===== config.mk =====
export PLATFORM = ihp-sg13g2
export DESIGN_NAME = rpn_program_sequencer
export DESIGN_NICKNAME = d
export VERILOG_FILES = /design/src/rtl/rpn_program_sequencer.sv
export SDC_FILE = /design/constraint.sdc
export NUM_CORES = 1
export LEC_CHECK = 0
export BUFFER_PORTS_ARGS = -buffer_cell sg13g2_buf_2
export CAP_MARGIN = 10
export CORE_MARGIN = 20
export CORE_UTILIZATION = 40
export CTS_CLUSTER_DIAMETER = 80
export CTS_CLUSTER_SIZE = 6
export DETAILED_ROUTE_END_ITERATION = 12
export SLEW_MARGIN = 10
export SYNTH_ARGS = -nofsm -noshare
export SYNTH_HDL_FRONTEND = slang
export SYNTH_SLANG_ARGS = --single-unit

===== constraint.sdc =====
create_clock -name clk -period 2.2 [get_ports clk]
set_clock_uncertainty 0.15 [all_clocks]
set_input_delay 0.11 -clock clk [delete_from_list [all_inputs] [get_ports clk]]
set_output_delay 0.11 -clock clk [all_outputs]
set_load 0.05 [all_outputs]

===== src/rtl/rpn_program_sequencer.sv =====
// rpn_program_sequencer: runs a loadable RPN program on the stack ALU.
// Ports: clk/rst; prog_we/prog_addr/prog_wdata load the program memory;
// start/busy/done/error/pc report run status; alu_opcode/alu_data drive
// the ALU; alu_result/alu_overflow/alu_sp come back from it; result,
// result_valid and ovf_flag carry the captured POP value and overflow.
module rpn_program_sequencer #(
    parameter int N           = 4,
    parameter int PROG_DEPTH  = 32,
    parameter int AW          = 5,
    parameter int STACK_DEPTH = 16
) (
    input  logic          clk,
    input  logic          rst,
    input  logic          prog_we,
    input  logic [AW-1:0] prog_addr,
    input  logic [N+2:0]  prog_wdata,
    input  logic          start,
    output logic          busy,
    output logic          done,
    output logic          error,
    output logic [AW-1:0] pc,
    output logic [2:0]    alu_opcode,
    output logic [N-1:0]  alu_data,
    input  logic [N-1:0]  alu_result,
    input  logic          alu_overflow,
    input  logic [4:0]    alu_sp,
    output logic [N-1:0]  result,
    output logic          result_valid,
    output logic          ovf_flag
);

    typedef enum logic [2:0] {
        S_IDLE, S_FETCH, S_ISSUE, S_SETTLE, S_DONE
    } state_t;

    localparam logic [2:0] OP_HALT = 3'b000;
    localparam logic [2:0] OP_ADD  = 3'b100;
    localparam logic [2:0] OP_MUL  = 3'b101;
    localparam logic [2:0] OP_PUSH = 3'b110;
    localparam logic [2:0] OP_POP  = 3'b111;

    localparam logic [4:0]    SP_FULL = 5'(STACK_DEPTH);
    localparam logic [AW-1:0] LAST    = AW'(PROG_DEPTH - 1);

    logic [N+2:0] mem [PROG_DEPTH];
    logic [N+2:0] ir;
    logic [N+2:0] fetch_w;
    logic [2:0]   ir_op;

    state_t        state, state_d;
    logic [AW-1:0] pc_d;
    logic [N+2:0]  ir_d;
    logic          busy_d, done_d, error_d, rv_d, ovf_d;
    logic [N-1:0]  result_d, data_d;
    logic [2:0]    op_d;

    assign fetch_w = mem[pc];
    assign ir_op   = ir[N+2:N];

    // True when op may be sent to the ALU with the given stack depth.
    // HALT and reserved codes never reach the ALU.
    function automatic logic can_issue(input logic [2:0] op,
                                       input logic [4:0] sp);
        logic ok;
        ok = 1'b0;
        case (op)
            OP_POP:         ok = (sp >= 5'd1);
            OP_ADD, OP_MUL: ok = (sp >= 5'd2);
            OP_PUSH:        ok = (sp != SP_FULL);
            default:        ok = 1'b0;
        endcase
        return ok;
    endfunction

    always_ff @(posedge clk) begin
        if (state == S_IDLE && prog_we) begin
            mem[prog_addr] <= prog_wdata;
        end
    end

    always_comb begin
        state_d  = state;
        pc_d     = pc;
        ir_d     = ir;
        busy_d   = busy;
        done_d   = 1'b0;
        error_d  = error;
        result_d = result;
        rv_d     = 1'b0;
        ovf_d    = ovf_flag;
        op_d     = OP_HALT;
        data_d   = '0;
        unique case (state)
            S_IDLE: begin
                busy_d = start;
                if (start) begin
                    state_d = S_FETCH;
                    pc_d    = '0;
                    error_d = 1'b0;
                    ovf_d   = 1'b0;
                end
            end
            S_FETCH: begin
                ir_d    = fetch_w;
                state_d = S_ISSUE;
                // alu_sp is stable until an op is issued, so the
                // issue decision can be registered one cycle early.
                if (can_issue(fetch_w[N+2:N], alu_sp)) begin
                    op_d   = fetch_w[N+2:N];
                    data_d = fetch_w[N-1:0];
                end
            end
            S_ISSUE: begin
                if (ir_op == OP_HALT) begin
                    state_d = S_DONE;
                    done_d  = 1'b1;
                end else if (!can_issue(ir_op, alu_sp)) begin
                    error_d = 1'b1;
                    state_d = S_DONE;
                    done_d  = 1'b1;
                end else begin
                    state_d = S_SETTLE;
                end
            end
            S_SETTLE: begin
                if (ir_op == OP_POP) begin
                    result_d = alu_result;
                    rv_d     = 1'b1;
                end
                if ((ir_op == OP_ADD || ir_op == OP_MUL) && alu_overflow) begin
                    ovf_d = 1'b1;
                end
                if (pc == LAST) begin
                    state_d = S_DONE;
                    done_d  = 1'b1;
                end else begin
                    pc_d    = pc + AW'(1);
                    state_d = S_FETCH;
                end
            end
            S_DONE: begin
                busy_d  = 1'b0;
                state_d = S_IDLE;
            end
            default: begin
                busy_d  = 1'b0;
                state_d = S_IDLE;
            end
        endcase
    end

    always_ff @(posedge clk) begin
        if (rst) begin
            state        <= S_IDLE;
            pc           <= '0;
            ir           <= '0;
            busy         <= 1'b0;
            done         <= 1'b0;
            error        <= 1'b0;
            result       <= '0;
            result_valid <= 1'b0;
            ovf_flag     <= 1'b0;
            alu_opcode   <= OP_HALT;
            alu_data     <= '0;
        end else begin
            state        <= state_d;
            pc           <= pc_d;
            ir           <= ir_d;
            busy         <= busy_d;
            done         <= done_d;
            error        <= error_d;
            result       <= result_d;
            result_valid <= rv_d;
            ovf_flag     <= ovf_d;
            alu_opcode   <= op_d;
            alu_data     <= data_d;
        end
    end

endmodule


### Yosys cells after proc, flatten, opt, wreduce, memory -nomap -nowiden

Memory sizes are Yosys's and may differ from the RTL's. A register that Yosys moved wholly into a read port is not among the register bits.
Index checks and enable logic that the tools add are counted.

| storage, ports and cells | value |
|---|---|
| register bits after elaboration | 31 |
| bits in latches | 0 |
| bits in writable memories | 224 |
| bits in read-only memories | 0 |
| bits of input ports | 26 |
| output and inout port bits | 21 |
| logic and storage cells | 81 |
| memories | 1 |

Memory list:

| memory | depth | bits a word | rd ports | clocked after Yosys merged registers in | wr ports | line | source |
|---|---|---|---|---|---|---|---|
| mem | 32 | 7 | 1 | 1 | 1 | 45 | `logic [N+2:0] mem [PROG_DEPTH];` |

| cells by class | value |
|---|---|
| $add $sub $neg | 1 |
| multiply operators | 0 |
| divide/modulo/power cells | 0 |
| $lt $le $gt $ge | 2 |
| equality and inequality tests | 18 |
| shift-type cells | 0 |
| muxes and demuxes | 29 |
| bitwise logic cells | 3 |
| reduce and logical (&&, ||, !) cells | 16 |

Operators by type and width:

| operator | number |
|---|---|
| $eq 3x3->1 const B | 8 |
| $mux 5 | 4 |
| $mux 1 | 13 |
| $mux 3 | 4 |
| $pmux 3 s4 | 1 |
| $ne 2x2->1 const B | 5 |
| $pmux 5 s2 | 1 |
| $pmux 1 s2 | 4 |
| $eq 3x2->1 const B | 2 |
| $logic_not 3->1 | 2 |
| $pmux 1 s3 | 2 |
| $reduce_and 3->1 | 2 |
| $reduce_or 2->1 | 3 |
| $reduce_or 3->1 | 2 |
| $add 5x1->5 const B | 1 |
| $eq 5x5->1 const B | 1 |
| $ge 5x1->1 const B | 1 |
| $ge 5x2->1 const B | 1 |
| $ne 5x5->1 const B | 1 |
| $reduce_and 4->1 | 1 |
| $reduce_bool 2->1 | 2 |
| $eq 3x1->1 const B | 1 |
| $not 1->1 | 3 |
| $logic_and 1x1->1 | 2 |
| 2 further kinds | 2 |

### Depth between registers and ports, before layout

Gate-level depths: netlist (run 1).

| depth | value |
|---|---|
| depth in word-level cells | 8 |
| gate-level depth with buffers | 9 |
| depth with buffers taken out | 6 |

### Least setup slack after synthesis (run 1)

No wires, ideal clock.

| timing | value |
|---|---|
| path kind | register -> register |
| start point | register (tool-made name) |
| end point | register alu_data[2] |
| library setup time | 0.139 ns |
| arrival time | 1.272 ns |
| required time | 1.911 ns |
| setup slack | 0.639 ns |
| cell stages (with the launch flop) | 9 |
| buffers on the path | 2 |
| period minus slack after synthesis | 1.561 ns |
| cells stage by stage | dfrbpq_1 buf_16 mux2_1 mux4_1 nor2b_1 or4_1 buf_4 mux2_2 nor4_1 |

RTL lines:

| item | line | source |
|---|---|---|
| to (signal assigned) | 176 | `alu_data <= data_d;` |
| to (decl) | 23 | `output logic [N-1:0] alu_data,` |

### Final worst setup path (run 1)

| timing | value |
|---|---|
| start point | register state[2] |
| end point | memory mem[7][6] (netlist bit) |

| on the way | value |
|---|---|
| longest elaborated chain between the ends | 4 |

Ends and longest elaborated chain:

| item | line | source |
|---|---|---|
| from (decl) | 50 | `state_t state, state_d;` |
| from (signal assigned) | 166 | `state <= state_d;` |
| $logic_not 3->1 | 76 | `if (state == S_IDLE && prog_we) begin` |
| $logic_and 1x1->1 | 76 |  |
| $mux 1 | 76 |  |
| $mux 1 (implied by the code) | 77 | `mem[prog_addr] <= prog_wdata;` |
| to (decl) | 45 |  |

No other way between the ends.

==> results.sh, run 1 <==
export IMPL_status="finished clean"
export IMPL_syn_cell_area_sq_um=22200
export IMPL_synth_top_cell_area_share=0.5649
export IMPL_cp_end_kind="flop"
export IMPL_metal3_length_um=18780
export IMPL_synth_top_flop_cell="dfrbpq_1"
export IMPL_drt_metal2_wl_um=20300
export IMPL_num_antenna_cells=0
export IMPL_cts_tree="done"
export IMPL_grt_max_degree=9
export IMPL_vias_per_cell=5.890
export IMPL_critPathMaxFanout=7
export IMPL_cts_resized=0
export IMPL_fmax_mhz=516.3
export IMPL_ant_nets=0
export IMPL_crit_arrival_ns=1.98
export IMPL_clkTransAtPathRegs_ns=0.02
export IMPL_core_area_sq_um=54230
export IMPL_setup_viol=0
export IMPL_pin_count=47
export IMPL_worstPathCellList="nor2_2 -> nand3_1 -> nor2_2 -> nand3_1 -> nor2_1 -> buf_1 -> mux2_1"
export IMPL_ys_top_cells_by_area="dfrbpq_1, mux2_1, mux4_1"
export IMPL_fin_hold_ws_ns=0.07546
export IMPL_syn_area_per_cell_sq_um=25.31
export IMPL_setup_tns_ns=0
export IMPL_ys_seq_area_frac=0.5649
export IMPL_drc=0
export IMPL_maxCapViolCount=0
export IMPL_h_tree_depth=3
export IMPL_cp_required_ns=2.25
export IMPL_crit_type="flop to flop"
export IMPL_p_leak_uw=1.895
export IMPL_period_share=0.8804
export IMPL_fill_cells=2898
export IMPL_port_buffers=46
export IMPL_num_tap_cells=0
export IMPL_worstSetupStartpointType="flop"
export IMPL_die_w_um=275.6
export IMPL_pwr_density_cell_nw_per_um2=511.8
export IMPL_drt_wl_total_um=40000
export IMPL_vias=7451
export IMPL_grt_pass1_wl_um=60670
export IMPL_place_hpwl_um=29220
export IMPL_nNetsFinal=1286
export IMPL_cts_setup_buffers=0
export IMPL_clk_path_buf_depth=3
export IMPL_synth_top_area_cell="dfrbpq_1"
export IMPL_max_stage_delay_ns=0.29
export IMPL_syn_to_final_growth_pct=21.53
export IMPL_syn_inst=877
export IMPL_relSlewSlack=0.8417
export IMPL_fin_crit_ns=1.937
export IMPL_grt_pass1_vias=8151
export IMPL_root_buffer="buf_8"
export IMPL_post_place_ws_ns=0.2806
export IMPL_reg2reg_depth=7
export IMPL_die_area_sq_um=75950
export IMPL_die_h_um=275.6
export IMPL_drv_fanout=0
export IMPL_slowest_stage="nand3_1"
export IMPL_rows=61
export IMPL_path_delay_family="simple AND/OR/NAND/NOR gates"
export IMPL_drive_gt1_frac=0.1154
export IMPL_gr_total_overflow=0
export IMPL_path_buf_inv=1
export IMPL_antenna_found_initial=0
export IMPL_vdd_drop_max_v=0.009365
export IMPL_clk_latency_ns=0.32
export IMPL_ys_ff_latch=256
export IMPL_slew_violations=0
export IMPL_wl_per_cell_um=31.62
export IMPL_wl_metal4_um=911
export IMPL_synth_distinct_cells=36
export IMPL_final_cells=1265
export IMPL_placed_cells=1187
export IMPL_cts_sinks=256
export IMPL_drtIter0Drc=271
export IMPL_place_gp_congestion=0.5131
export IMPL_rsz0062_at_grt="false"
export IMPL_firstDrtPassIters=4
export IMPL_synth_warning_count=1
export IMPL_start_util=0.4094
export IMPL_worstMarginPinSlew_ns=0.3970
export IMPL_cts_made_buffers=52
export IMPL_hold_depth=5
export IMPL_track_usage=0.06942
export IMPL_fin_ws_ns=0.2632
export IMPL_finalHoldViolCount=0
export IMPL_cp_depth=7
export IMPL_min_path_type="input pin to flop"
Yosys cell counts (all sizes together) (10+ instances only):
| cell | count |
|---|---|
| nor4 | 10 |
| mux4 | 54 |
| mux2 | 250 |
| dfrbpq | 256 |
| o21ai | 11 |
| nor2 | 37 |
| inv | 11 |
| a21oi | 32 |
| nor3 | 23 |
| nand2 | 32 |
| nand2b | 24 |
| buf | 94 |
routing by layer:
metal   global-route usage  part of all wire  up-vias
Metal5                   0           0.00032        -
Metal4            0.001409             0.023        2
Metal3              0.1180              0.47      119
Metal2              0.1628              0.51     3407
Metal1                   -                 -     3923
final timing paths:
check,end,startpoint,slack (ns)
setup / recovery,mem[7][6],state[2],0.26
hold / removal,alu_opcode[2],alu_sp[2],0.08
setup reg to reg,mem[7][6],state[2],0.26
hold reg to reg,busy,busy,0.15
placed cells by master, fill, tap and decap left out, drive strengths merged:
cell type      n
a21oi         32
a221oi         1
a22oi          1
and2           6
and4           2
buf          206
dfrbpq       256
dlygate4sd3   19
inv           13
mux2         250
mux4          54
nand2         32
nand2b        24
nand3          9
nand3b         5
nand4          4
nor2          37
nor2b          8
nor3          23
nor4          10
o21ai         11
or2            2
or3            2
or4            1
tiehi        256
xnor2          1
worst reg2reg max path, stage delays in order (launching register included):
cell and delay (ns):
dfrbpq_1 0.22, nor2_2 0.11, nand3_1 0.29, nor2_2 0.20, nand3_1 0.24, nor2_1 0.10
buf_1 0.28, mux2_1 0.23
kinds of logic (layout without fill, tap and decap cells):
kind of cell | after synthesis | after routing | share of synthesized area
AO/OA/AOI/OAI | 45 | 45 | 0.01871
XOR/XNOR | 1 | 1 | 0.0006538
buffers and inverters | 105 | 238 | 0.04822
flip-flops | 256 | 256 | 0.5649
multiplexers | 304 | 304 | 0.2971
other | 1 | 256 | 0.0003269
AND/OR/NAND/NOR | 165 | 165 | 0.07012
per-stage QoR:
step                utilization  total power (uW)  cell area, sq um
finish                   0.4975             13810             26980
global route             0.4975             14180             26980
CTS                      0.4975             13840             26980
detailed placement       0.4475              8827             24270
global placement         0.4475              8803             24270
floorplan                     -              8526             24050
sequential cells by signal, summed over array words and instances, names as in the netlist, named ones only:
register and flops:
mem 224, pc 5, alu_data 4, result 4
alu_opcode 3, ir 3, state 3, busy 1
done 1, error 1, ovf_flag 1, result_valid 1
area by class of cell:
class                      count  area [sq um]  share of cell area
clock buffer                  57          2390             0.08856
clock inverter                 2         10.89           0.0004035
inverter                      11         61.69            0.002286
multi-input combinational    515          8582              0.3181
sequential                   256         12540              0.4648
tie                          256          1858             0.06886
timing repair buffer         168          1539             0.05702
repair_timing:
item,CTS,global route
endpoints found under the hold margin,50,0
hold buffers,19,0
setup endpoints to repair,0,0
power by group:
part	internal [uW]	switching (uW)
combinational	666	406
clock	3450	1560
sequential	7440	285
Power figures use the tool's default switching activity.
==> run 2: changes to the inputs <==
--- a/config.mk
+++ b/config.mk
@@ -12,6 +12,7 @@
 export CTS_CLUSTER_DIAMETER = 80
 export CTS_CLUSTER_SIZE = 6
 export DETAILED_ROUTE_END_ITERATION = 12
+export GPL_TIMING_DRIVEN = 0
 export SLEW_MARGIN = 10
 export SYNTH_ARGS = -nofsm -noshare
 export SYNTH_HDL_FRONTEND = slang
==> constraint.sdc (replaced) <==
create_clock -name clk -period 2.2 [get_ports clk]
set_clock_uncertainty 0.15 [all_clocks]
set_input_delay 0.11 -clock clk [delete_from_list [all_inputs] [get_ports clk]]
set_output_delay 0.11 -clock clk [all_outputs]
set_load 0.005 [all_outputs]
==> run 2 against run 1 <==
  * Largest cell class unchanged
  * Global-route usage increased by 0.81 points
  * Count of clock-buffer cells in the layout unchanged
  * Clock power about the same
  * Final cell count increased by 2.2%
  * Wire length increased by 13%
  * Sequential share of layout area decreased by 1.0 points
  * Sequential cell count unchanged
==> results.sh, run 2 (synthesized netlist as in run 1, its figures left out) <==
export IMPL_clk_path_buf_depth=3
export IMPL_h_tree_depth=3
export IMPL_switching_share=0.1622
export IMPL_core_area_sq_um=54230
export IMPL_setup_viol=0
export IMPL_vdd_drop_max_v=0.005875
export IMPL_clk_latency_ns=0.32
export IMPL_critPathMaxFanout=8
export IMPL_slew_violations=0
export IMPL_cts_sinks=256
export IMPL_pin_count=47
export IMPL_grt_pass1_vias=8102
export IMPL_die_area_sq_um=75950
export IMPL_vias=7682
export IMPL_root_buffer="buf_8"
export IMPL_grt_max_degree=9
export IMPL_drv_fanout=0
export IMPL_num_antenna_cells=0
export IMPL_vias_per_cell=5.941
export IMPL_gr_total_overflow=0
export IMPL_fmax_mhz=479.0
export IMPL_crit_type="flop to flop"
export IMPL_final_util=0.5084
export IMPL_path_common_cell="buf_4"
export IMPL_p_leak_uw=1.871
export IMPL_die_h_um=275.6
export IMPL_status="finished clean"
export IMPL_fill_cells=2871
export IMPL_ant_nets=0
export IMPL_maxCapViolCount=0
export IMPL_antenna_found_initial=0
export IMPL_drive_gt1_frac=0.1462
export IMPL_grt_pass1_wl_um=65280
export IMPL_firstDrtPassIters=4
export IMPL_worstPathCellList="buf_16 -> buf_4 -> buf_8 -> buf_4 -> buf_4 -> buf_2 -> buf_4 -> mux4_1 -> mux4_1 -> a21oi_2 -> nor4_1"
export IMPL_rows=61
export IMPL_p_int_uw=11580
export IMPL_port_buffers=37
export IMPL_p_sw_uw=2243
export IMPL_clockPowerShare=0.361
export IMPL_seq_power_share=0.559
export IMPL_power_uw=13830
export IMPL_rsz0062_at_grt="false"
export IMPL_nNetsFinal=1315
export IMPL_min_path_type="input pin to flop"
export IMPL_largest_register="mem"
export IMPL_num_tap_cells=0
export IMPL_period_share=0.9489
export IMPL_syn_to_final_growth_pct=24.20
export IMPL_crit_arrival_ns=2.12
export IMPL_wl_per_cell_um=35.05
export IMPL_start_util=0.4094
export IMPL_place_hpwl_um=34100
export IMPL_place_gp_congestion=0.4858
export IMPL_largest_reg_flops=224
export IMPL_clkTransAtPathRegs_ns=0.02
export IMPL_drtIter0Drc=398
export IMPL_cts_tree="done"
export IMPL_slowest_stage="dfrbpq_1"
export IMPL_finalHoldViolCount=0
export IMPL_fin_crit_ns=2.088
export IMPL_pwr_density_cell_nw_per_um2=501.5
export IMPL_worstSetupStartpointType="flop"
export IMPL_drt_wl_total_um=45330
export IMPL_cts_made_buffers=52
export IMPL_drc=0
export IMPL_cp_end_kind="flop"
export IMPL_relSlewSlack=0.8826
export IMPL_reg_largest_list="mem (224), pc (5)"
export IMPL_p_comb_frac=0.081
export IMPL_layout_common_cells="dfrbpq_1, tiehi, mux2_1"
export IMPL_track_usage=0.07755
export IMPL_worstMarginPinSlew_ns=0.2944
export IMPL_cp_required_ns=2.24
export IMPL_max_stage_delay_ns=0.24
export IMPL_die_w_um=275.6
## run 2: final cells by class
type / count / area (sq um) / area share
plain buffers: 94 / 1023 / 0.03711
tie cells: 256 / 1858 / 0.06738
multi-input cells: 515 / 8611 / 0.3123
flip-flops and latches: 256 / 12540 / 0.4548
clock buffers: 57 / 2390 / 0.08666
clock inverters: 1 / 7.258 / 0.0002632
inverters: 11 / 61.69 / 0.002237
repair buffers: 103 / 1081 / 0.03922
## run 2: path summary, 6_finish.rpt
| check | from | end | slack (ns) | cells past startpoint |
|---|---|---|---|---|
| worst min register to register | busy | busy | 0.15 | 2 |
| worst max register to register | flop | alu_data[0] | 0.11 | 11 |
| worst min-delay path | alu_sp[1] | alu_opcode[2] | 0.05 | 5 |
| worst max-delay path | flop | alu_data[0] | 0.11 | 11 |
## run 2: power groups by stage
| stage | registers (uW) | clock network [uW] | logic (uW) |
|---|---|---|---|
| 2_1_floorplan | 7660 | 0 | 854 |
| 3_3_place_gp | 7760 | 0 | 1030 |
| 3_5_place_dp | 7780 | 0 | 1070 |
| 4_1_cts | 7730 | 5020 | 1110 |
| 5_1_grt | 7780 | 5180 | 1210 |
| 6_report | 7730 | 4990 | 1110 |
## run 2: metrics by stage
step,area (sq um),TNS [ns],instances,hold slack [ns],worst slack [ns]
floorplan,24050,0,1132,0.06576,0.6387
global placement,24390,0,1169,0.1352,0.1421
detailed placement,24710,-4.246,1214,0.1363,-0.6859
CTS,27500,0,1291,0.01926,0.003245
global route,27570,0,1293,0.06320,0.02534
finish,27570,0,1293,0.04668,0.1125
## run 2: worst max-delay path: cells and delay by family (launching register included)
| family | cells | cell delay, ns |
|---|---|---|
| AO/OA/AOI/OAI | 1 | 0.15 |
| buffers and inverters | 7 | 0.94 |
| AND/OR/NAND/NOR | 1 | 0.07 |
| flip-flops | 1 | 0.24 |
| multiplexers | 2 | 0.40 |
## run 2: per-layer routing
layer   vias to the layer above  routed length (um)  track usage  share of wire
Metal1                     3980                   -            -              -
Metal2                     3590               23910       0.1938           0.53
Metal3                      112               19970       0.1226           0.44
Metal4                        0                1444     0.001296          0.032
Metal5                        -                   0            0              0
## run 2: what timing repair did
action	4_1_cts	5_1_grt
gates cloned	0	0
setup buffers	0	2
hold buffers	19	0
hold endpoints to repair	37	0
gates resized for setup	25	10
pin swaps	0	1
setup endpoints to repair	9	6
==> run 3: changes to the inputs <==
--- a/config.mk
+++ b/config.mk
@@ -13,6 +13,8 @@
 export CTS_CLUSTER_SIZE = 6
 export DETAILED_ROUTE_END_ITERATION = 12
 export GPL_TIMING_DRIVEN = 0
+export PLACE_DENSITY = 0.68
+export RECOVER_POWER = 25
 export SLEW_MARGIN = 10
 export SYNTH_ARGS = -nofsm -noshare
 export SYNTH_HDL_FRONTEND = slang
==> run 3 against run 2 <==
  * Via count is essentially flat
  * Wire length decreased by 0.62%
  * Highest routed layer is now Metal5
  * Count of clock-buffer cells in the layout unchanged
  * Register-to-register slack improved by 0.04 ns
  * Setup slack improved by 0.038 ns
  * Sequential cell count unchanged
  * Global-route usage is essentially flat
  * Core utilization is 0.13 points lower
  * Critical endpoint is now alu_data[1]
  * Non-clock buffer count is the same
  * Final cell count unchanged
  * Sequential share of layout area up 0.12 points
  * Worst hold slack worse by 0.020 ns
==> results.sh, run 3 (synthesized netlist as in run 1, its figures left out) <==
export IMPL_nNetsFinal=1315
export IMPL_vias_per_cell=5.937
export IMPL_start_util=0.4094
export IMPL_grt_pass1_vias=8233
export IMPL_ant_nets=0
export IMPL_status="finished clean"
export IMPL_num_antenna_cells=0
export IMPL_fin_crit_ns=2.050
export IMPL_reg_largest_list="mem (224), pc (5)"
export IMPL_worstMarginPinSlew_ns=0.4749
export IMPL_rows=61
export IMPL_drive_gt1_frac=0.1230
export IMPL_finalHoldViolCount=0
export IMPL_firstDrtPassIters=4
export IMPL_wl_per_cell_um=34.84
export IMPL_cts_made_buffers=52
export IMPL_drv_fanout=0
export IMPL_die_area_sq_um=75950
export IMPL_relSlewSlack=0.8106
export IMPL_cts_tree="done"
export IMPL_vias=7677
export IMPL_rrSetupSlack_ns=0.15
export IMPL_crit_type="flop to flop"
export IMPL_fill_cells=2835
export IMPL_clkTransAtPathRegs_ns=0.02
export IMPL_die_h_um=275.6
export IMPL_pin_count=47
export IMPL_clockPowerShare=0.361
export IMPL_largest_reg_flops=224
export IMPL_syn_to_final_growth_pct=23.88
export IMPL_grt_max_degree=9
export IMPL_clk_latency_ns=0.32
export IMPL_fmax_mhz=487.9
export IMPL_final_common_cell="tiehi"
export IMPL_seq_power_share=0.558
export IMPL_port_buffers=37
export IMPL_drc=0
export IMPL_gr_total_overflow=0
export IMPL_cp_required_ns=2.24
export IMPL_die_w_um=275.6
export IMPL_root_buffer="buf_8"
export IMPL_cp_end_kind="flop"
export IMPL_p_comb_frac=0.080
export IMPL_num_tap_cells=0
export IMPL_drtIter0Drc=362
export IMPL_layout_common_cells="tiehi, dfrbpq_1, mux2_1"
export IMPL_p_int_uw=11580
export IMPL_final_util=0.5071
export IMPL_largest_register="mem"
export IMPL_crit_arrival_ns=2.09
export IMPL_maxCapViolCount=0
export IMPL_p_sw_uw=2254
export IMPL_slew_violations=0
export IMPL_setup_viol=0
export IMPL_switching_share=0.1629
export IMPL_h_tree_depth=3
export IMPL_worstSetupStartpointType="flop"
export IMPL_core_area_sq_um=54230
export IMPL_critPathMaxFanout=8
export IMPL_min_path_type="input pin to flop"
export IMPL_dpl_cell_area_sq_um=24710
export IMPL_cts_sinks=256
export IMPL_drt_wl_total_um=45040
export IMPL_p_leak_uw=1.880
export IMPL_place_gp_congestion=0.4913
export IMPL_grt_pass1_wl_um=65500
export IMPL_place_hpwl_um=34030
export IMPL_antenna_found_initial=0
export IMPL_clk_path_buf_depth=3
export IMPL_pwr_density_cell_nw_per_um2=503.1
export IMPL_track_usage=0.07741
export IMPL_vdd_drop_max_v=0.004658
export IMPL_period_share=0.9317
export IMPL_finalInstanceArea_sq_um=27500
[run 3: cell count changes in the layout (fill, tap and decap cells not counted), moves of 2 or more]
cell and change:
buf_2 -26, nor3_1 +2, nor3_2 -2, buf_1 +27
[run 3: worst paths after layout]
check	depth (start not counted)	startpoint	to
hold reg to reg	2	busy	busy
setup / recovery	11	flop	alu_data[1]
setup reg to reg	11	flop	alu_data[1]
hold / removal	5	alu_sp[3]	alu_opcode[0]
[run 3: final cells by class]
| type | instances | area [sq um] | share of cell area |
|---|---|---|---|
| plain buffers | 94 | 992.5 | 0.03609 |
| clock buffers | 57 | 2390 | 0.08688 |
| clock inverters | 1 | 7.258 | 0.0002639 |
| inverters | 11 | 61.69 | 0.002243 |
| multi-input cells | 515 | 8593 | 0.3124 |
| flip-flops and latches | 256 | 12540 | 0.4561 |
| tie cells | 256 | 1858 | 0.06756 |
| repair buffers | 103 | 1058 | 0.03846 |
[run 3: power by group through the flow]
stage	combinational, uW	clock (uW)	sequential [uW]
5_1_grt	1210	5200	7780
6_report	1110	5000	7720
3_5_place_dp	1070	0	7780
4_1_cts	1110	5030	7730
2_1_floorplan	854	0	7660
3_3_place_gp	1030	0	7760
[run 3: per-layer routing]
layer	routed length (um)	track usage	vias up
Metal3	19840	0.1239	161
Metal1	-	-	3978
Metal4	1754	0.003493	2
Metal2	23430	0.1894	3536
Metal5	22	0	-
[run 3: worst max-delay path, stage by stage, from the launching register on]
cell and delay [ns]:
dfrbpq_2 0.21, buf_16 0.09, buf_4 0.15, buf_16 0.10, buf_4 0.15, mux4_1 0.24, nor3_1 0.07, nor4_2 0.21
buf_1 0.12, nand2_2 0.07, nor4_2 0.26, nor4_1 0.10
[run 3: per-stage QoR]
step | total power (uW) | hold slack, ns | instances | TNS (ns) | setup WS (ns)
after CTS | 13870 | 0.02160 | 1291 | 0 | 0.003126
after global routing | 14200 | 0.04311 | 1293 | -0.004516 | -0.003319
after floorplan | 8517 | 0.06576 | 1132 | 0 | 0.6387
after global placement | 8784 | 0.1331 | 1169 | 0 | 0.1648
after detailed placement | 8846 | 0.1389 | 1214 | -4.321 | -0.6990
final | 13840 | 0.02672 | 1293 | 0 | 0.1502
[run 3: timing repair]
item                                    4_1_cts  5_1_grt
hold buffers                                 19        0
setup buffers                                 0        2
endpoints found under the hold margin        40        0
endpoints found under the setup margin       10        5
gates resized for setup                      26       10
pin swaps                                     0        2
